$ cat config.mk
export PLATFORM = asap7
export DESIGN_NAME = multicycle_ctrl_flat
export DESIGN_NICKNAME = d
export VERILOG_FILES = /design/src/rtl/multicycle_ctrl_if.sv /design/src/rtl/multicycle_ctrl.sv /design/src/flat_wrapper.sv
export SDC_FILE = /design/constraint.sdc
export NUM_CORES = 1
export LEC_CHECK = 0
export ABC_CLOCK_PERIOD_IN_PS = 440
export BUFFER_PORTS_ARGS = -buffer_cell BUFx2_ASAP7_75t_R
export CAP_MARGIN = 20
export CELL_PAD_IN_SITES_DETAIL_PLACEMENT = 1
export CELL_PAD_IN_SITES_GLOBAL_PLACEMENT = 2
export CORE_AREA = 3 3 12.5 14.6
export CORNER = TC
export DETAILED_ROUTE_END_ITERATION = 10
export DIE_AREA = 0 0 15.5 17.6
export PLACE_DENSITY = 0.88
export SETUP_SLACK_MARGIN = 50.0
export SYNTH_ARGS = -nofsm -noshare
export SYNTH_HDL_FRONTEND = slang
export SYNTH_SLANG_ARGS = --single-unit
$ cat constraint.sdc
# times in ps, capacitances in fF
create_clock -name clk -period 440 [get_ports clk]
set_clock_uncertainty 15 [all_clocks]
set_input_delay 44 -clock clk [delete_from_list [all_inputs] [get_ports clk]]
set_output_delay 44 -clock clk [all_outputs]
set_load 1 [all_outputs]
$ cat src/rtl/multicycle_ctrl_if.sv
// Control bus between the multicycle controller and the RV32I datapath / data memory.
// master = controller side, slave = datapath side.
interface multicycle_ctrl_if #(
    parameter int CNT_WIDTH = 32
);
    logic [31:0]          instr;
    logic                 Zero;
    logic                 mem_ack;
    logic                 ALUSrc;
    logic [3:0]           ALUCtrl;
    logic                 RegWrite;
    logic                 MemToReg;
    logic                 MemRead;
    logic                 MemWrite;
    logic                 loadPC;
    logic                 PCSrc;
    logic [2:0]           state;
    logic                 retire;
    logic                 fault;
    logic [CNT_WIDTH-1:0] cycle_cnt;
    logic [CNT_WIDTH-1:0] instret_cnt;

    modport master (
        input  instr, Zero, mem_ack,
        output ALUSrc, ALUCtrl, RegWrite, MemToReg, MemRead, MemWrite,
               loadPC, PCSrc, state, retire, fault, cycle_cnt, instret_cnt
    );

    modport slave (
        output instr, Zero, mem_ack,
        input  ALUSrc, ALUCtrl, RegWrite, MemToReg, MemRead, MemWrite,
               loadPC, PCSrc, state, retire, fault, cycle_cnt, instret_cnt
    );
endinterface

$ cat src/rtl/multicycle_ctrl.sv
// FETCH/DECODE/EXEC/MEM/WB controller for the RV32I multicycle core with memory timeout and sticky FAULT.
// Define PERF_COUNTERS_EN to build the cycle/instret counters; otherwise both read as 0.
module multicycle_ctrl #(
    parameter int MEM_TIMEOUT = 16,
    parameter int CNT_WIDTH   = 32
) (
    input  logic              clk,
    input  logic              rst_n,
    multicycle_ctrl_if.master bus
);
    localparam logic [2:0] S_FETCH  = 3'd0;
    localparam logic [2:0] S_DECODE = 3'd1;
    localparam logic [2:0] S_EXEC   = 3'd2;
    localparam logic [2:0] S_MEM    = 3'd3;
    localparam logic [2:0] S_WB     = 3'd4;
    localparam logic [2:0] S_FAULT  = 3'd5;

    localparam logic [6:0] OP_LW  = 7'b0000011;
    localparam logic [6:0] OP_SW  = 7'b0100011;
    localparam logic [6:0] OP_IMM = 7'b0010011;
    localparam logic [6:0] OP_BEQ = 7'b1100011;
    localparam logic [6:0] OP_RR  = 7'b0110011;

    localparam logic [3:0] ALU_ADD = 4'b0010;
    localparam logic [3:0] ALU_SUB = 4'b0110;
    localparam logic [3:0] ALU_SLT = 4'b0111;
    localparam logic [3:0] ALU_XOR = 4'b1101;
    localparam logic [3:0] ALU_OR  = 4'b0001;
    localparam logic [3:0] ALU_AND = 4'b0000;
    localparam logic [3:0] ALU_SLL = 4'b1001;
    localparam logic [3:0] ALU_SRL = 4'b1000;
    localparam logic [3:0] ALU_SRA = 4'b1010;

    // wait_q counts completed MEM cycles, so it only needs to reach MEM_TIMEOUT-1
    localparam int WAIT_W = (MEM_TIMEOUT > 1) ? $clog2(MEM_TIMEOUT) : 1;

    logic [2:0]        state_q, state_d;
    logic [31:0]       ir_q, ir_d;
    logic [WAIT_W-1:0] wait_q, wait_d;

    logic [6:0] opcode, funct7;
    logic [2:0] funct3;
    logic       f7_zero, f7_alt, arith_ok;
    logic       is_lw, is_sw, is_beq, is_rr, is_imm, legal;
    logic [3:0] alu_op;
    logic       timeout_hit, active;
    logic       alu_src, reg_write, mem_to_reg, mem_read, mem_write, load_pc, pc_src, retire;
    logic [3:0] alu_ctrl;
    logic       unused_fields;

    assign opcode        = ir_q[6:0];
    assign funct3        = ir_q[14:12];
    assign funct7        = ir_q[31:25];
    assign unused_fields = ^{ir_q[24:15], ir_q[11:7]};

    always_comb begin
        is_lw    = (opcode == OP_LW)  && (funct3 == 3'b010);
        is_sw    = (opcode == OP_SW)  && (funct3 == 3'b010);
        is_beq   = (opcode == OP_BEQ) && (funct3 == 3'b000);
        f7_zero  = (funct7 == 7'b0000000);
        f7_alt   = (funct7 == 7'b0100000);
        arith_ok = 1'b0;
        alu_op   = ALU_ADD;
        // For IMM forms funct7 is immediate bits except on the shifts
        case (funct3)
            3'b000: begin
                alu_op   = (opcode == OP_RR && f7_alt) ? ALU_SUB : ALU_ADD;
                arith_ok = (opcode == OP_IMM) || f7_zero || f7_alt;
            end
            3'b001: begin alu_op = ALU_SLL; arith_ok = f7_zero; end
            3'b010: begin alu_op = ALU_SLT; arith_ok = (opcode == OP_IMM) || f7_zero; end
            3'b100: begin alu_op = ALU_XOR; arith_ok = (opcode == OP_IMM) || f7_zero; end
            3'b101: begin
                alu_op   = f7_alt ? ALU_SRA : ALU_SRL;
                arith_ok = f7_zero || f7_alt;
            end
            3'b110: begin alu_op = ALU_OR;  arith_ok = (opcode == OP_IMM) || f7_zero; end
            3'b111: begin alu_op = ALU_AND; arith_ok = (opcode == OP_IMM) || f7_zero; end
            default: arith_ok = 1'b0;
        endcase
        is_rr  = (opcode == OP_RR)  && arith_ok;
        is_imm = (opcode == OP_IMM) && arith_ok;
        if (is_beq) begin
            alu_op = ALU_SUB;
        end else if (is_lw || is_sw) begin
            alu_op = ALU_ADD;
        end
        legal = is_lw || is_sw || is_beq || is_rr || is_imm;
    end

    assign timeout_hit = (MEM_TIMEOUT != 0) && (wait_q == WAIT_W'(MEM_TIMEOUT - 1));

    always_comb begin
        state_d = state_q;
        ir_d    = ir_q;
        wait_d  = wait_q;
        case (state_q)
            S_FETCH: begin
                ir_d    = bus.instr;
                state_d = S_DECODE;
            end
            S_DECODE: state_d = legal ? S_EXEC : S_FAULT;
            S_EXEC: begin
                if (is_beq) begin
                    state_d = S_FETCH;
                end else if (is_lw || is_sw) begin
                    state_d = S_MEM;
                    wait_d  = '0;
                end else begin
                    state_d = S_WB;
                end
            end
            S_MEM: begin
                if (bus.mem_ack) begin
                    state_d = is_lw ? S_WB : S_FETCH;
                end else begin
                    wait_d = wait_q + 1'b1;
                    if (timeout_hit) begin
                        state_d = S_FAULT;
                    end
                end
            end
            S_WB:    state_d = S_FETCH;
            S_FAULT: state_d = S_FAULT;
            default: state_d = S_FAULT;
        endcase
    end

    always_ff @(posedge clk or negedge rst_n) begin
        if (!rst_n) begin
            state_q <= S_FETCH;
            ir_q    <= '0;
            wait_q  <= '0;
        end else begin
            state_q <= state_d;
            ir_q    <= ir_d;
            wait_q  <= wait_d;
        end
    end

    assign active = (state_q == S_EXEC) || (state_q == S_MEM) || (state_q == S_WB);

    always_comb begin
        alu_src    = active && (is_imm || is_lw || is_sw);
        alu_ctrl   = active ? alu_op : 4'b0000;
        reg_write  = 1'b0;
        mem_to_reg = 1'b0;
        mem_read   = 1'b0;
        mem_write  = 1'b0;
        load_pc    = 1'b0;
        pc_src     = 1'b0;
        retire     = 1'b0;
        case (state_q)
            S_EXEC: begin
                if (is_beq) begin
                    load_pc = 1'b1;
                    pc_src  = bus.Zero;
                    retire  = 1'b1;
                end
            end
            S_MEM: begin
                mem_read  = is_lw;
                mem_write = is_sw;
                if (is_sw && bus.mem_ack) begin
                    load_pc = 1'b1;
                    retire  = 1'b1;
                end
            end
            S_WB: begin
                reg_write  = 1'b1;
                mem_to_reg = is_lw;
                load_pc    = 1'b1;
                retire     = 1'b1;
            end
            default: ;
        endcase
    end

    assign bus.ALUSrc   = alu_src;
    assign bus.ALUCtrl  = alu_ctrl;
    assign bus.RegWrite = reg_write;
    assign bus.MemToReg = mem_to_reg;
    assign bus.MemRead  = mem_read;
    assign bus.MemWrite = mem_write;
    assign bus.loadPC   = load_pc;
    assign bus.PCSrc    = pc_src;
    assign bus.state    = state_q;
    assign bus.retire   = retire;
    assign bus.fault    = (state_q == S_FAULT);

`ifdef PERF_COUNTERS_EN
    logic [CNT_WIDTH-1:0] cycle_q, instret_q;

    // cycle count freezes once trapped so it records time up to the fault
    always_ff @(posedge clk or negedge rst_n) begin
        if (!rst_n) begin
            cycle_q   <= '0;
            instret_q <= '0;
        end else begin
            if (state_q != S_FAULT) begin
                cycle_q <= cycle_q + 1'b1;
            end
            if (retire) begin
                instret_q <= instret_q + 1'b1;
            end
        end
    end

    assign bus.cycle_cnt   = cycle_q;
    assign bus.instret_cnt = instret_q;
`else
    assign bus.cycle_cnt   = {CNT_WIDTH{1'b0}};
    assign bus.instret_cnt = {CNT_WIDTH{1'b0}};
`endif
endmodule
$ cat src/flat_wrapper.sv
// flat-port wrapper written by rule: the top's interface ports become plain ports
module multicycle_ctrl_flat 
#(
    parameter int MEM_TIMEOUT = 16,
    parameter int CNT_WIDTH   = 32
)
  (clk, rst_n, bus_instr, bus_Zero, bus_mem_ack, bus_ALUSrc, bus_ALUCtrl, bus_RegWrite, bus_MemToReg, bus_MemRead, bus_MemWrite, bus_loadPC, bus_PCSrc, bus_state, bus_retire, bus_fault, bus_cycle_cnt, bus_instret_cnt);
  multicycle_ctrl_if #(.CNT_WIDTH(CNT_WIDTH)) bus_i ();
  input  logic clk;
  input  logic rst_n;
  input wire logic [$bits(bus_i.instr)-1:0] bus_instr;
  input wire logic [$bits(bus_i.Zero)-1:0] bus_Zero;
  input wire logic [$bits(bus_i.mem_ack)-1:0] bus_mem_ack;
  output wire logic [$bits(bus_i.ALUSrc)-1:0] bus_ALUSrc;
  output wire logic [$bits(bus_i.ALUCtrl)-1:0] bus_ALUCtrl;
  output wire logic [$bits(bus_i.RegWrite)-1:0] bus_RegWrite;
  output wire logic [$bits(bus_i.MemToReg)-1:0] bus_MemToReg;
  output wire logic [$bits(bus_i.MemRead)-1:0] bus_MemRead;
  output wire logic [$bits(bus_i.MemWrite)-1:0] bus_MemWrite;
  output wire logic [$bits(bus_i.loadPC)-1:0] bus_loadPC;
  output wire logic [$bits(bus_i.PCSrc)-1:0] bus_PCSrc;
  output wire logic [$bits(bus_i.state)-1:0] bus_state;
  output wire logic [$bits(bus_i.retire)-1:0] bus_retire;
  output wire logic [$bits(bus_i.fault)-1:0] bus_fault;
  output wire logic [$bits(bus_i.cycle_cnt)-1:0] bus_cycle_cnt;
  output wire logic [$bits(bus_i.instret_cnt)-1:0] bus_instret_cnt;
  assign bus_i.instr = bus_instr;
  assign bus_i.Zero = bus_Zero;
  assign bus_i.mem_ack = bus_mem_ack;
  assign bus_ALUSrc = bus_i.ALUSrc;
  assign bus_ALUCtrl = bus_i.ALUCtrl;
  assign bus_RegWrite = bus_i.RegWrite;
  assign bus_MemToReg = bus_i.MemToReg;
  assign bus_MemRead = bus_i.MemRead;
  assign bus_MemWrite = bus_i.MemWrite;
  assign bus_loadPC = bus_i.loadPC;
  assign bus_PCSrc = bus_i.PCSrc;
  assign bus_state = bus_i.state;
  assign bus_retire = bus_i.retire;
  assign bus_fault = bus_i.fault;
  assign bus_cycle_cnt = bus_i.cycle_cnt;
  assign bus_instret_cnt = bus_i.instret_cnt;
  multicycle_ctrl #(.MEM_TIMEOUT(MEM_TIMEOUT), .CNT_WIDTH(CNT_WIDTH)) u_core (.clk(clk), .rst_n(rst_n), .bus(bus_i));
endmodule
==> metrics.cfg <==
[run_status]
status = finished, final reports clean

[synth]
yosys_warnings = 1
synth.area.top_cells = DFFASRHQNx1 35%, BUFx2 20%, AO21x1 9.0%
synthTopCellsByCount = 71 x BUFx2, 27 x AO21x1, 24 x DFFASRHQNx1
synth_cell_types = 33
syn_area_um2 = 26.35
synthCells = 225
synth.top_cell.area_share_pct = 34.53
ys_seq_elements = 24
synth_area_per_cell_um2 = 0.1171
synth-async-reset-ratio_pct = 100.0
yosys.area.top_type = DFFASRHQNx1
ys_seq_area_share_pct = 34.53
yosysMostFrequentCell = BUFx2
synth_ff_type = DFFASRHQNx1

[cells_and_area]
nFillCells = 673
stdcell_count = 384
regArea_um2 = 9.098
synthToLayoutAreaGrowth_pct = 20.70
multi_input_area_um2 = 10.70
finalNetCount = 337
drive_gt1_share_pct = 28.67
diodes = 0
post-route-util_pct = 29.67

[cts]
cts_sinks = 24
clkLatencyLatePin_ps = 54
clkSlewWorstSetupHoldPaths_ps = 27
cts_buffers = 3
cts_buffer_depth = 2
root_buffer = BUFx4
cts_resized = 0
h-tree-depth = 1
tritoncts = built

[global_route]
grtUsageTotal_pct = 3.291
grt-ovfl-total = 0
grt_max_degree = 36
grt_pass1_vias = 1905
grt_pass1_wl_um = 1128

[power_and_ir_drop]
power.leakage_uw = 0.02520
peakVddDrop_mv = 0.9672
cellPowerDensity_mw_per_mm2 = 2915

[critical_path]
critical_path_class = reg2out
critical_path_required_ps = 381
critPathMaxFanout = 6
arrival_ps = 315
start_kind = flip-flop
worstSetupEndpointType = output pin
r2r_cells = 6

[place]
port-buffer-count = 36
dp_hpwl_um = 652.2
gp_congestion = 0.5121
dp_cells = 357

[sta]
period_share_pct = 84.94
report.final.slew_viol_count = 0
worst_pin_slew_ps = 115.1
max_freq_ghz = 2.676
finalSetupViolCount = 0
rsz0062_at_grt = false
slew_headroom_pct = 64.02
finalHoldViolations = 0
fin_crit_ps = 373.7
fin_setup_tns_ps = 0

[die]
die_area_um2 = 272.8
die_x_um = 15.50
coreArea_um2 = 107.2
die_y_um = 17.60
start_util_pct = 24.58
io_pins = 116
row_count = 42

[routing]
avgViaCountPerCell = 5.104
ant_nets = 0
drc_errors = 0
avgRoutedWirePerCell_um = 2.029
first_iter_violations = 56
via_count = 1960
routed_wl_um = 779
dr.pass1.iters = 2

[job]
max-cap-violations = 0

[min_path]
hold_path.class = in2async

[worst max-delay path, cell delays in order (launching register included)]
cell and delay (ps):
DFFASRHQNx1 69, NOR2x1 19, AND5x1 55, AO22x1 30
AO21x1 23, AND3x1 25, OA21x2 21, BUFx2 19
[state kept, by name (all words and copies together), names as in the netlist]
name / cells
u_core.bus.state: 3
u_core.wait_q: 4
u_core.ir_q: 17
[through the flow]
stage | hold WS [ps] | cell area (um2) | setup slack (ps) | total power, uW
after global routing | 5.973 | 31.80 | 52.75 | 97.55
after floorplan | 7.837 | 30.11 | 137.5 | 55.27
after detailed placement | 51.02 | 29.57 | 110.0 | 50.25
final | 0.9888 | 31.80 | 66.26 | 92.70
after CTS | 4.129 | 31.54 | 53.52 | 92.54
after global placement | 49.73 | 29.57 | 111.4 | 50.20
[layout by cell type, fill, tap and decap left out, drive strengths merged, types with 4 or more instances in the layout]
cell / Yosys / final
TIEHI: 1 / 24
AND4: 4 / 4
AND3: 19 / 19
AND2: 7 / 7
DFFASRHQN: 24 / 24
NOR2: 21 / 21
BUF: 75 / 64
OA21: 5 / 5
INV: 16 / 16
AO21: 27 / 27
TIELO: 1 / 64
[layer usage]
layer | vias up | wire length, um | GRT usage [%]
M1 | 743 | - | -
M2 | 1024 | 261 | 5.864
M3 | 145 | 294 | 5.541
M4 | 46 | 158 | 3.698
M5 | 2 | 63 | 1.293
M6 | 0 | 0 | 0
M7 | - | 0 | 0
[final timing paths]
check                                     from  slack (ps)                to
setup / recovery                u_core.ir_q[1]          66        bus_ALUSrc
min in group clk                 bus_instr[12]           8   u_core.ir_q[12]
max in group asynchronous                rst_n         378    u_core.ir_q[5]
setup reg to reg           u_core.bus.state[1]         123  u_core.wait_q[3]
hold reg to reg                u_core.ir_q[27]          60   u_core.ir_q[27]
hold / removal                           rst_n           1   u_core.ir_q[25]
[cell type report]
cell class | count | area share, %
multi-input combinational | 108 | 33.65
tie | 88 | 12.10
clock buffer | 4 | 1.513
sequential | 24 | 28.61
tap | 84 | 7.703
timing repair buffer | 60 | 14.03
inverter | 16 | 2.384
[repair_timing]
item                       in CTS  in global routing
setup buffers                   2                  3
pin swaps                       0                  0
setup endpoints to repair       3                  1
cloned                          0                  0
hold endpoints to repair       41                  0
hold buffers                   18                  0
[power by group]
group | internal (uW) | switching, uW
combinational | 4.37 | 9.01
clock | 20.0 | 19.9
sequential | 39.4 | 0
total | 63.8 | 28.9
[cell families (layout without fill, tap and decap cells)]
group / count (synthesis) / after routing / synth area share, %
AO/OA/AOI/OAI: 47 / 47 / 18.48
XOR/XNOR: 2 / 2 / 1.217
adder cells (fa/ha/maj): 1 / 1 / 0.4981
buffers and inverters: 91 / 80 / 24.52
flip-flops: 24 / 24 / 34.53
other: 2 / 88 / 0.3320
AND/OR/NAND/NOR: 58 / 58 / 20.42
Note: power is estimated with default switching activity, not from simulation.
